<file path="config.mk">
export PLATFORM = ihp-sg13g2
export DESIGN_NAME = async_regfile_mp
export DESIGN_NICKNAME = d
export VERILOG_FILES = /design/src/rtl/regfile_pkg.sv /design/src/rtl/hs_slave.sv /design/src/rtl/async_regfile_mp.sv
export SDC_FILE = /design/constraint.sdc
export NUM_CORES = 1
export LEC_CHECK = 0
export BUFFER_PORTS_ARGS = -buffer_cell sg13g2_buf_2
export CAP_MARGIN = 20
export CORE_MARGIN = 35
export CORE_UTILIZATION = 51
export DETAILED_ROUTE_END_ITERATION = 12
export GPL_TIMING_DRIVEN = 0
export PLACE_DENSITY = 0.7
export RECOVER_POWER = 50
export SKIP_LAST_GASP = 1
export SLEW_MARGIN = 5
export SYNTH_ARGS = -nofsm -noshare
export SYNTH_HDL_FRONTEND = slang
export SYNTH_HIERARCHICAL = 1
export SYNTH_SLANG_ARGS = --single-unit
</file>
<file path="constraint.sdc">
create_clock -name clk -period 3.45 [get_ports clk]
set_input_delay 0.69 -clock clk [delete_from_list [all_inputs] [get_ports clk]]
set_output_delay 0.69 -clock clk [all_outputs]
set_load 0.005 [all_outputs]
</file>
<file path="src/rtl/regfile_pkg.sv">
// Shared types and helpers for the async multi-port register file.
// Handshake state encoding and address range check.
package regfile_pkg;

   typedef enum logic {
      HS_IDLE = 1'b0,
      HS_ACK  = 1'b1
   } hs_state_t;

   function automatic logic addr_valid(
      input int unsigned addr,
      input int unsigned nregs
   );
      return addr < nregs;
   endfunction

endpackage

</file>
<file path="src/rtl/hs_slave.sv">
// Four-phase req/ack slave, one per register file port.
// accept pulses on the edge where a new request is taken.
module hs_slave
   import regfile_pkg::*;
(
   input  logic clk,
   input  logic rst,
   input  logic req,
   output logic ack,
   output logic accept
);

   hs_state_t state;
   hs_state_t state_nxt;

   // state register, synchronous reset back to idle
   always_ff @(posedge clk) begin
      if (rst) begin
         state <= HS_IDLE;
      end else begin
         state <= state_nxt;
      end
   end

   // next state; accept only leaving idle
   always_comb begin
      state_nxt = state;
      accept    = 1'b0;
      unique case (state)
         HS_IDLE: begin
            if (req) begin
               accept    = 1'b1;
               state_nxt = HS_ACK;
            end
         end
         HS_ACK: begin
            if (!req) begin
               state_nxt = HS_IDLE;
            end
         end
         default: state_nxt = HS_IDLE;
      endcase
   end

   assign ack = (state == HS_ACK);

endmodule

</file>
<file path="src/rtl/async_regfile_mp.sv">
// Multi-port register file with per-port four-phase handshakes.
// Write-first forwarding, optional hardwired r0, range protection.
module async_regfile_mp
   import regfile_pkg::*;
#(
   parameter int DataWidth    = 16,
   parameter int NumRegs      = 16,
   parameter int AddrWidth    = 4,
   parameter int NumReadPorts = 2,
   parameter int ZeroReg      = 1
) (
   input  logic                              clk,
   input  logic                              rst,
   input  logic                              wr_req,
   output logic                              wr_ack,
   input  logic [AddrWidth-1:0]              wr_addr,
   input  logic [DataWidth-1:0]              wr_data,
   input  logic [NumReadPorts-1:0]           rd_req,
   output logic [NumReadPorts-1:0]           rd_ack,
   input  logic [NumReadPorts*AddrWidth-1:0] rd_addr,
   output logic [NumReadPorts*DataWidth-1:0] rd_data,
   output logic                              addr_err
);

   logic [DataWidth-1:0] regs [NumRegs];

   logic                    wr_acc;
   logic [NumReadPorts-1:0] rd_acc;

   logic wr_inr;
   logic wr_ok;

   logic [AddrWidth-1:0] rd_a   [NumReadPorts];
   logic [DataWidth-1:0] rd_nxt [NumReadPorts];
   logic [DataWidth-1:0] rd_q   [NumReadPorts];

   logic err_nxt;
   logic err_q;

   hs_slave u_wr_hs (
      .clk    (clk),
      .rst    (rst),
      .req    (wr_req),
      .ack    (wr_ack),
      .accept (wr_acc)
   );

   for (genvar i = 0; i < NumReadPorts; i++) begin : g_rd
      hs_slave u_rd_hs (
         .clk    (clk),
         .rst    (rst),
         .req    (rd_req[i]),
         .ack    (rd_ack[i]),
         .accept (rd_acc[i])
      );
      assign rd_a[i] = rd_addr[i*AddrWidth +: AddrWidth];
      assign rd_data[i*DataWidth +: DataWidth] = rd_q[i];
   end

   // write qualification: in range and not the hardwired zero register
   always_comb begin
      wr_inr = addr_valid(32'(wr_addr), NumRegs);
      wr_ok  = wr_inr;
      if ((ZeroReg != 0) && (wr_addr == '0)) begin
         wr_ok = 1'b0;
      end
   end

   // read data select with write-first forwarding, plus error detect
   always_comb begin
      err_nxt = wr_acc && !wr_inr;
      for (int i = 0; i < NumReadPorts; i++) begin
         rd_nxt[i] = '0;
         if (!addr_valid(32'(rd_a[i]), NumRegs)) begin
            rd_nxt[i] = '0;
            if (rd_acc[i]) begin
               err_nxt = 1'b1;
            end
         end else if ((ZeroReg != 0) && (rd_a[i] == '0)) begin
            rd_nxt[i] = '0;
         end else if (wr_acc && wr_ok && (rd_a[i] == wr_addr)) begin
            rd_nxt[i] = wr_data;
         end else begin
            rd_nxt[i] = regs[rd_a[i]];
         end
      end
   end

   // register array, written only by a qualified accepted write
   always_ff @(posedge clk) begin
      if (rst) begin
         for (int r = 0; r < NumRegs; r++) begin
            regs[r] <= '0;
         end
      end else if (wr_acc && wr_ok) begin
         regs[wr_addr] <= wr_data;
      end
   end

   // per-port read data, loaded on accept and held otherwise
   always_ff @(posedge clk) begin
      if (rst) begin
         for (int i = 0; i < NumReadPorts; i++) begin
            rd_q[i] <= '0;
         end
      end else begin
         for (int i = 0; i < NumReadPorts; i++) begin
            if (rd_acc[i]) begin
               rd_q[i] <= rd_nxt[i];
            end
         end
      end
   end

   // one-cycle out-of-range pulse
   always_ff @(posedge clk) begin
      if (rst) begin
         err_q <= 1'b0;
      end else begin
         err_q <= err_nxt;
      end
   end

   assign addr_err = err_q;

endmodule
</file>
## Word-level counts from Yosys, hierarchy flattened

Memories as Yosys holds them, arrays and structs flattened.
Cells that the tools add are included.
W data, S select, Z words.

- Register bits after elaboration: 3
- Bits in writable memories: 288
- Input bits: 33
- Output and inout port bits: 36
- Word-level logic and storage cells: 43
- Memories kept: 2

- Equal/unequal tests: 2
- Mux-type cells: 27
- Bitwise logic cells: 2
- Reductions and logical operators: 7

Memory list:

| memory | depth | width | read ports | clocked after Yosys merged registers in | wr ports | line | text |
|---|---|---|---|---|---|---|---|
| regs | 16 | 16 | 2 | 0 | 16 | async_regfile_mp.sv:25 | `logic [DataWidth-1:0] regs [NumRegs];` |
| rd_q | 2 | 16 | 2 | 0 | 2 | async_regfile_mp.sv:35 | `logic [DataWidth-1:0] rd_q [NumReadPorts];` |

Operators with widths:

| cell | number |
|---|---|
| $mux W16 | 7 |
| $mux W1 | 19 |
| $reduce_or A16 Y1 | 1 |
| $logic_not A4 Y1 | 3 |
| $eq A4 B4 Y1 | 2 |
| $mux W4 | 1 |
| $logic_and A1 B1 Y1 | 3 |
| $or A1 B1 Y1 | 2 |

## Logic depth before layout (Yosys ltp)

Gate-level depths: netlist of the first run.

- Depth in word-level cells: 8
- Depth in mapped cells: 10
- Mapped depth without buffers: 6

## Cells and area by module

The synthesis of the first run kept the hierarchy.

By module, submodules not included:

| module | instances | cells an instance | area an instance (um2) | seq. area each (um2) |
|---|---|---|---|---|
| async_regfile_mp | 1 | 1734 | 29698.0 | 13325.0 |
| hs_slave | 3 | 4 | 81.6 | 49.0 |

## Worst setup path after synthesis of the first run

No wires, ideal clock.

- Path type: input to register
- Start: input rd_addr[2]
- End: memory rd_q[0][12]
- Library setup time: 0.122 ns
- Arrival: 1.490 ns
- Data required time: 3.328 ns
- Path slack: 1.838 ns
- Stages: 7
- Path buffers: 3
- Cells stage by stage: buf_8 -> buf_8 -> buf_2 -> mux4_1 -> a22oi_1 -> and3_1 -> o21ai_1

RTL lines:

| element | line | text |
|---|---|---|
| start, declared | async_regfile_mp.sv:20 | `input logic [NumReadPorts*AddrWidth-1:0] rd_addr,` |
| end, declared | async_regfile_mp.sv:35 |  |

==> impl_results.md, run 1 <==
- Hold depth: 2
- Pwr Density: 226.6 mW/mm²
- Antenna violations before repair: 0
- Rel. slew slack: 0.7757
- Worst-skew pair later-pin latency: 0.32 ns
- H-tree lvl count: 3
- CTS tree: built
- Final Cycle Share: 0.8044
- Post-CTS sizing: 0
- Netlist cell types: 37
- Setup Viol. Count Final: 0
- Cell Rows: 63
- Clk slew on worst S/H paths: 0.03 ns
- Setup WS pre-CTS: 0.7353 ns
- Final net count: 2284
- Crit end category: flop
- Final slew viol count: 0
- Critical path arrival: 2.95 ns
- Clock buffer depth: 3
- Largest net degree at the start of global routing: 9
- Maximum clock rate: 0.3603 GHz
- Leak: 1.626 µW
- Required time worst endpoint: 3.63 ns
- Outcome: completed
- Port buffer count: 39
- Remaining Overflow, GRT: 0
- Synth Area per Inst: 17.15 µm²
- Hold Path Class: reg -> reg
- Starting Density: 0.5198
- Gr usage total: 0.1168
- Number of well taps: 0
- Post-CTS setup buffers: 0
- Setup ws final: 0.6749 ns
- Total Power: 7892 µW
- Die height: 312.3 µm
- Worst Tran Pin Value: 0.5624 ns
- Chip Width: 312.3 µm
- Post-DP HPWL: 71880 µm
- Setup TNS: 0 ns
- Max-fanout violation count: 0
- Peak supply drop: 6.237 mV
- First-pass GRT wire length: 125200 µm
- Sink Count: 275
- Fraction of layout cells with a size suffix above 1: 0.07805
- Mapped Area: 0.02994 mm²
- DR DRC count: 0
- R2R cell count: 10
- Max Cap Violations: 0
- Fin util: 0.6046
- Synth warn: 6
- Overall routed net length: 90040 µm
- Startpoint Class: input pin
- Final Hold Viols: 0
- Root buffer cell: buf_8
- DRT antenna net count: 0
- Total CTS buffers: 44
- Num ports: 69
- Final Wtd Congestion: 0.5661
- Clock skew: 0.01246 ns
- Vias: 15150
- Ant. Diodes: 0
- DRT Pass-1 Iters: 5
- Setup CP Type: in -> reg
- Post-DR vias/cell: 6.718
- Syn Inst Count: 1746
- RSZ-0062 raised after global routing: false
- Drt wl/cell: 39.93 µm
- CORE AREA: 0.05761 mm²
- Crit-path max FO: 8
- Number of global-route vias before repair: 14590
- Yosys reg bits: 275
- DR iter-0 viols: 1343
- Register area share after synthesis: 0.4499
- CTS Hold Bufs: 0
- Die area: 0.09754 mm²
- Final min period: 2.775 ns
- Area growth from synthesis to layout: 16.32%
## power breakdown
part | switching [µW] | internal, µW | total [µW]
sequential | 22.5 | 4370 | 4390
combinational | 338 | 224 | 562
clock | 1030 | 1910 | 2940
## layout by cell type (no fill, tap or decap), types with 33 or more instances in the layout
| master | count |
|---|---|
| dfrbpq_1 | 275 |
| o21ai_1 | 300 |
| buf_2 | 42 |
| nand2_1 | 551 |
| mux4_1 | 68 |
| buf_4 | 33 |
| buf_8 | 43 |
| a22oi_1 | 51 |
| tiehi | 275 |
| mux2_1 | 63 |
| buf_16 | 43 |
| buf_1 | 279 |
| nand2b_1 | 36 |
## layer usage
layer   part of all wire  wire length [µm]  GRT usage  vias up
Metal1                 -                 -          -     7048
Metal2              0.43             38410     0.2590     7108
Metal3              0.48             42860     0.2035      940
Metal4             0.091              8187   0.008961       53
Metal5            0.0064               580   0.001047        -
## cell families after synthesis
kind of cell / synth area share
multiplexers: 0.1247
XOR/XNOR: 0.003878
flip-flops: 0.4499
AND/OR/NAND/NOR: 0.1913
AO/OA/AOI/OAI: 0.1299
other: 0.001212
buffers and inverters: 0.09907
## cells in the mapped netlist
cell	count	share of area
and2_1	4	0.0012
nor2_1	12	0.0029
o21ai_1	300	0.091
buf_1	54	0.013
nand3b_1	1	0.00042
xor2_1	6	0.0029
buf_2	47	0.014
nand2_1	550	0.13
buf_16	2	0.0030
inv_2	3	0.00073
mux2_1	63	0.038
or2_1	1	0.00030
nand2b_1	36	0.011
nor2b_2	7	0.0030
mux4_1	68	0.087
a21o_1	1	0.00042
nor4_2	12	0.0087
nand2_2	2	0.00073
tiehi	4	0.00097
nor3_2	1	0.00055
and4_1	10	0.0048
xnor2_1	2	0.00097
a21oi_1	28	0.0085
nand4_1	1	0.00036
and3_1	17	0.0072
nor4_1	4	0.0015
nor2b_1	8	0.0024
tielo	1	0.00024
nand3_1	21	0.0064
a221oi_1	24	0.012
buf_8	55	0.043
dfrbpq_1	275	0.45
a22oi_1	51	0.018
inv_1	5	0.00091
nor3_1	19	0.0058
or3_1	2	0.00085
buf_4	49	0.024
## stage by stage
step | cell area (µm²) | hold WS [ns] | cells
floorplan | 31910 | 0.2700 | 2017
global placement | 32270 | 0.2734 | 2056
detailed placement | 33350 | 0.2760 | 2205
CTS | 35420 | 0.2831 | 2255
global route | 34830 | 0.2973 | 2255
finish | 34830 | 0.2788 | 2255
## state kept, by name, indices dropped and copies added (netlist names)
signal	cells
g_rd.u_rd_hs/ack	2
rd_q	32
regs	240
u_wr_hs/ack	1
## critical path, cell delays in order
cell	delay, ns
buf_1	0.14
buf_1	0.19
inv_1	0.05
buf_1	0.22
nand2_1	0.12
dlygate4sd2_1	0.25
buf_1	0.16
nor4_1	0.19
buf_1	0.17
dlygate4sd3_1	0.43
buf_1	0.17
nand2_1	0.10
o21ai_1	0.06
## path summary, 6_finish.rpt
path	startpoint	end	slack, ns
min	rd_q[0][6]	rd_q[0][6]	0.28
min reg2reg	rd_q[0][6]	rd_q[0][6]	0.28
max	rst	regs[6][13]	0.67
max reg2reg	u_wr_hs/ack	regs[6][13]	1.36
## cell type report
cell class,instances,area (µm²)
Sequential cell,275,13470
Timing Repair Buffer,188,1370
Inverter,8,47.17
Buffer,207,2488
Clock buffer,50,2072
Fill cell,2993,22780
Tie cell,276,2003
Multi-Input combinational cell,1251,13380
Power figures use the tool's default switching activity.
==> run 2, diff against run 1 <==
- clock period: 3.45 -> 2.8 ns (I/O delays scaled with it)
==> run 2 against run 1 <==
  * Clock-buffer cell count is the same
  * Register-to-register slack lost 0.34 ns
  * Global-route usage is the same
  * Clock skew shrank 0.0013 ns
  * Critical path type unchanged
==> impl_results.md, run 2 (synthesized netlist as in run 1, its figures left out) <==
- Rel. slew slack: 0.7770
- CTS Hold Bufs: 0
- Fin Hold WS: 0.2788 ns
- Metal2 WL: 38620 µm
- Num ports: 69
- Max-fanout violation count: 0
- Final min period: 2.341 ns
- Fraction of layout cells with a size suffix above 1: 0.07982
- Die height: 312.3 µm
- CTS tree: built
- Setup TNS: 0 ns
- Max FFs per register: 240
- Setup Viol. Count Final: 0
- Seq pwr share: 0.556
- Cell Rows: 63
- Antenna violations before repair: 0
- DRT Pass-1 Iters: 5
- Overall routed net length: 90100 µm
- RSZ-0062 raised after global routing: false
- Die area: 0.09754 mm²
- Hold Path Class: reg -> reg
- Most common cell after layout, fill and taps aside: nand2_1
- Biggest register: regs
- Most frequent cells in the layout: nand2_1, o21ai_1, buf_1
- Leak: 1.626 µW
- Number of well taps: 0
- Post-DR vias/cell: 6.733
- Total CTS buffers: 44
- Worst-skew pair later-pin latency: 0.32 ns
- Setup WS pre-CTS: 0.2153 ns
- Crit-path max FO: 8
- Setup ws final: 0.4589 ns
- Setup CP Type: in -> reg
- First-pass GRT wire length: 125200 µm
- DR iter-0 viols: 1368
- Final slew viol count: 0
- Crit-path slowest cell: buf_1
- Final net count: 2284
- NetSw: 1708 µW
- Clk slew on worst S/H paths: 0.03 ns
- Gr usage total: 0.1168
- Clock skew: 0.01114 ns
- Worst Tran Pin Value: 0.5592 ns
- Maximum clock rate: 0.4272 GHz
- Vias: 15180
- Final Wtd Congestion: 0.5661
- Pwr Density: 279.0 mW/mm²
- Clock power share: 0.372
- Area growth from synthesis to layout: 16.39%
- Ant. Diodes: 0
- DR DRC count: 0
- CORE AREA: 0.05761 mm²
- Largest net degree at the start of global routing: 9
- Chip Width: 312.3 µm
- Fin util: 0.6050
- Most common cell on crit path: buf_1
- Combinational share of power: 0.071
- Post-DP HPWL: 71880 µm
- Port buffer count: 39
- Final Cycle Share: 0.8361
- Crit end category: flop
- Remaining Overflow, GRT: 0
- Starting Density: 0.5198
- Max Cap Violations: 0
- Pint: 8014 µW
- Final Hold Viols: 0
- Outcome: completed
- Startpoint Class: input pin
- Number of global-route vias before repair: 14590
- H-tree lvl count: 3
- Sink Count: 275
- Top layer in use: Metal5
- WL Metal4: 8028 µm
- Metal3 WL post-DR: 42900 µm
- Required time worst endpoint: 2.99 ns
- Critical path arrival: 2.53 ns
- Sw Share: 0.1757
- Worst path cell trace: buf_8 > buf_1 > buf_8 > buf_1 > buf_4 > buf_1 > mux4_1 > nand2b_1 > o21ai_1 > o21ai_1
- Root buffer cell: buf_8
- Post-CTS sizing: 0
- Post-CTS setup buffers: 0
- Peak supply drop: 7.656 mV
- Drt wl/cell: 39.96 µm
- Clock buffer depth: 3
- Critical path's largest stage delay: 0.35 ns
- DRT antenna net count: 0
-- run 2: routing by layer --
metal	vias up	track usage
Metal5	-	0.001047
Metal4	44	0.008961
Metal3	933	0.2035
Metal2	7165	0.2590
Metal1	7041	-
-- run 2: through the flow --
| stage | power (µW) | cells | area (µm²) |
|---|---|---|---|
| after CTS | 9685 | 2255 | 35420 |
| after detailed placement | 6134 | 2205 | 33350 |
| final | 9724 | 2255 | 34850 |
| after global placement | 6079 | 2056 | 32270 |
| after floorplan | 5892 | 2017 | 31910 |
| after global routing | 9870 | 2255 | 34850 |
-- run 2: final cells by class --
class / instances / area [µm²]
repair buffers: 188 / 1370
tie cells: 276 / 2003
multi-input cells: 1251 / 13380
inverters: 8 / 47.17
plain buffers: 207 / 2509
flip-flops and latches: 275 / 13470
clock buffers: 50 / 2072
fillers: 2990 / 22760
-- run 2: path summary, 6_finish.rpt --
check / from / end / slack, ns / cells past startpoint
setup / recovery: rd_addr[6] / rd_q[0][22] / 0.46 / 10
hold / removal: rd_q[0][6] / rd_q[0][6] / 0.28 / 2
setup reg to reg: u_wr_hs/ack / regs[10][13] / 1.02 / 10
hold reg to reg: rd_q[0][6] / rd_q[0][6] / 0.28 / 2
-- run 2: power by group through the flow --
stage	Clock [µW]	Sequential (µW)	Combinational (µW)
3_5_place_dp	0	5450	680
6_report	3620	5410	695
5_1_grt	3730	5410	728
4_1_cts	3590	5410	682
3_3_place_gp	0	5450	626
2_1_floorplan	0	5440	450
-- run 2: worst max-delay path: cells and delay by family --
family                 cells  cell delay (ns)
buffers and inverters      6             1.33
muxes                      1             0.33
AOI/OAI and AO/OA          2             0.21
and+or+nand+nor            1             0.09
==> run 3, diff against run 2 <==
- clock period: 2.8 -> 2.4 ns (I/O delays scaled with it)
==> run 3 against run 2 <==
  * Worst setup slack worse by 0.35 ns
  * Routed wire length about the same
  * Via count about the same
  * Register-to-register slack worse by 0.40 ns
  * Critical path type unchanged
  * Largest cell class unchanged
  * Largest power group unchanged
==> impl_results.md, run 3 (synthesized netlist as in run 1, its figures left out) <==
- Outcome: completed
- Worst path cell trace: buf_8 > buf_1 > buf_1 > buf_1 > buf_2 > buf_1 > a22oi_1 > o21ai_1 > nand3_1 > o21ai_1
- Vias: 15190
- Final Wtd Congestion: 0.5661
- Leak: 1.625 µW
- Number of global-route vias before repair: 14590
- H-tree lvl count: 3
- Clk slew on worst S/H paths: 0.03 ns
- Final Hold Viols: 0
- Num ports: 69
- DRT antenna net count: 0
- Most common cell after layout, fill and taps aside: nand2_1
- Overall routed net length: 90030 µm
- Most common cell on crit path: buf_1
- First-pass GRT wire length: 125200 µm
- Crit end category: flop
- DRT Pass-1 Iters: 5
- Pwr Density: 325.8 mW/mm²
- DR DRC count: 0
- Setup CP Type: in -> reg
- DR iter-0 viols: 1406
- Non-Filler Instances: 2255
- Final Cycle Share: 0.9542
- Clock buffer depth: 3
- Rel. slew slack: 0.7659
- Critical path arrival: 2.47 ns
- Antenna violations before repair: 0
- Worst Tran Pin Value: 0.5870 ns
- Max FFs per register: 240
- Final min period: 2.290 ns
- Metal2 WL: 38710 µm
- Clock skew: 0.01100 ns
- Critical path's largest stage delay: 0.29 ns
- Gr usage total: 0.1168
- Setup Viol. Count Final: 0
- Post-DR vias/cell: 6.734
- Post-CTS sizing: 0
- Required time worst endpoint: 2.58 ns
- Post-CTS setup buffers: 0
- Setup TNS: 0 ns
- CTS Hold Bufs: 0
- Die area: 0.09754 mm²
- Total CTS buffers: 44
- Setup WS pre-CTS: -0.1047 ns
- Fraction of layout cells with a size suffix above 1: 0.08071
- Peak supply drop: 8.917 mV
- Number of well taps: 0
- Most frequent cells in the layout: nand2_1, o21ai_1, buf_1
- Metal3 WL post-DR: 42970 µm
- Max Cap Violations: 0
- Post-DP HPWL: 71880 µm
- Max-fanout violation count: 0
- Final net count: 2284
- Fill cells: 2989
- Hold Path Class: reg -> reg
- Crit-path slowest cell: buf_1
- Die height: 312.3 µm
- Chip Width: 312.3 µm
- Fin Hold WS: 0.2790 ns
- WL Metal4: 7790 µm
- RSZ-0062 raised after global routing: false
- Maximum clock rate: 0.4367 GHz
- Startpoint Class: input pin
- Biggest register: regs
- Cell Rows: 63
- CORE AREA: 0.05761 mm²
- Crit-path max FO: 8
- Largest net degree at the start of global routing: 9
- Ant. Diodes: 0
- Placed cells: 2205
- Worst-skew pair later-pin latency: 0.32 ns
- Sink Count: 275
- Port buffer count: 39
- Final slew viol count: 0
- Area growth from synthesis to layout: 16.43%
- CTS tree: built
- Starting Density: 0.5198
- Remaining Overflow, GRT: 0
- Root buffer cell: buf_8
- Setup ws final: 0.1099 ns
- Drt wl/cell: 39.92 µm
run 3: metrics by stage:
stage               power (µW)  area (µm²)    util
global route             11520       34870  0.6052
floorplan                 6873       31910       -
finish                   11360       34870  0.6052
global placement          7092       32270  0.5601
CTS                      11300       35420  0.6148
detailed placement        7156       33350  0.5788
run 3: layer usage:
layer / GRT usage / part of all wire / vias to the layer above
Metal5: 0.001047 / 0.0061 / -
Metal4: 0.008961 / 0.087 / 48
Metal3: 0.2035 / 0.48 / 909
Metal2: 0.2590 / 0.43 / 7174
Metal1: - / - / 7054
run 3: report_power, final:
group / switching, µW / internal [µW]
sequential: 32.3 / 6280
combinational: 488 / 323
clock: 1490 / 2750
total: 2010 / 9350
run 3: path summary, 6_finish.rpt:
path | start | to | slack, ns | depth (start not counted)
setup / recovery | rd_addr[5] | rd_q[0][24] | 0.11 | 10
hold / removal | rd_q[0][9] | rd_q[0][9] | 0.28 | 2
setup reg to reg | u_wr_hs/ack | regs[10][13] | 0.62 | 10
hold reg to reg | rd_q[0][9] | rd_q[0][9] | 0.28 | 2
run 3: final cells by class:
class / count / area, µm² / share of cell area
inverter: 8 / 47.17 / 0.001353
clock buffer: 50 / 2072 / 0.05943
tie: 276 / 2003 / 0.05745
multi-input combinational: 1251 / 13390 / 0.3842
timing repair buffer: 188 / 1370 / 0.03929
sequential: 275 / 13470 / 0.3864
buffer: 207 / 2508 / 0.07192
run 3: worst max-delay path: cells and delay by family:
family,cells,cell delay (ns)
buf+inv,6,1.21
compound gates,3,0.51
simple gates,1,0.26
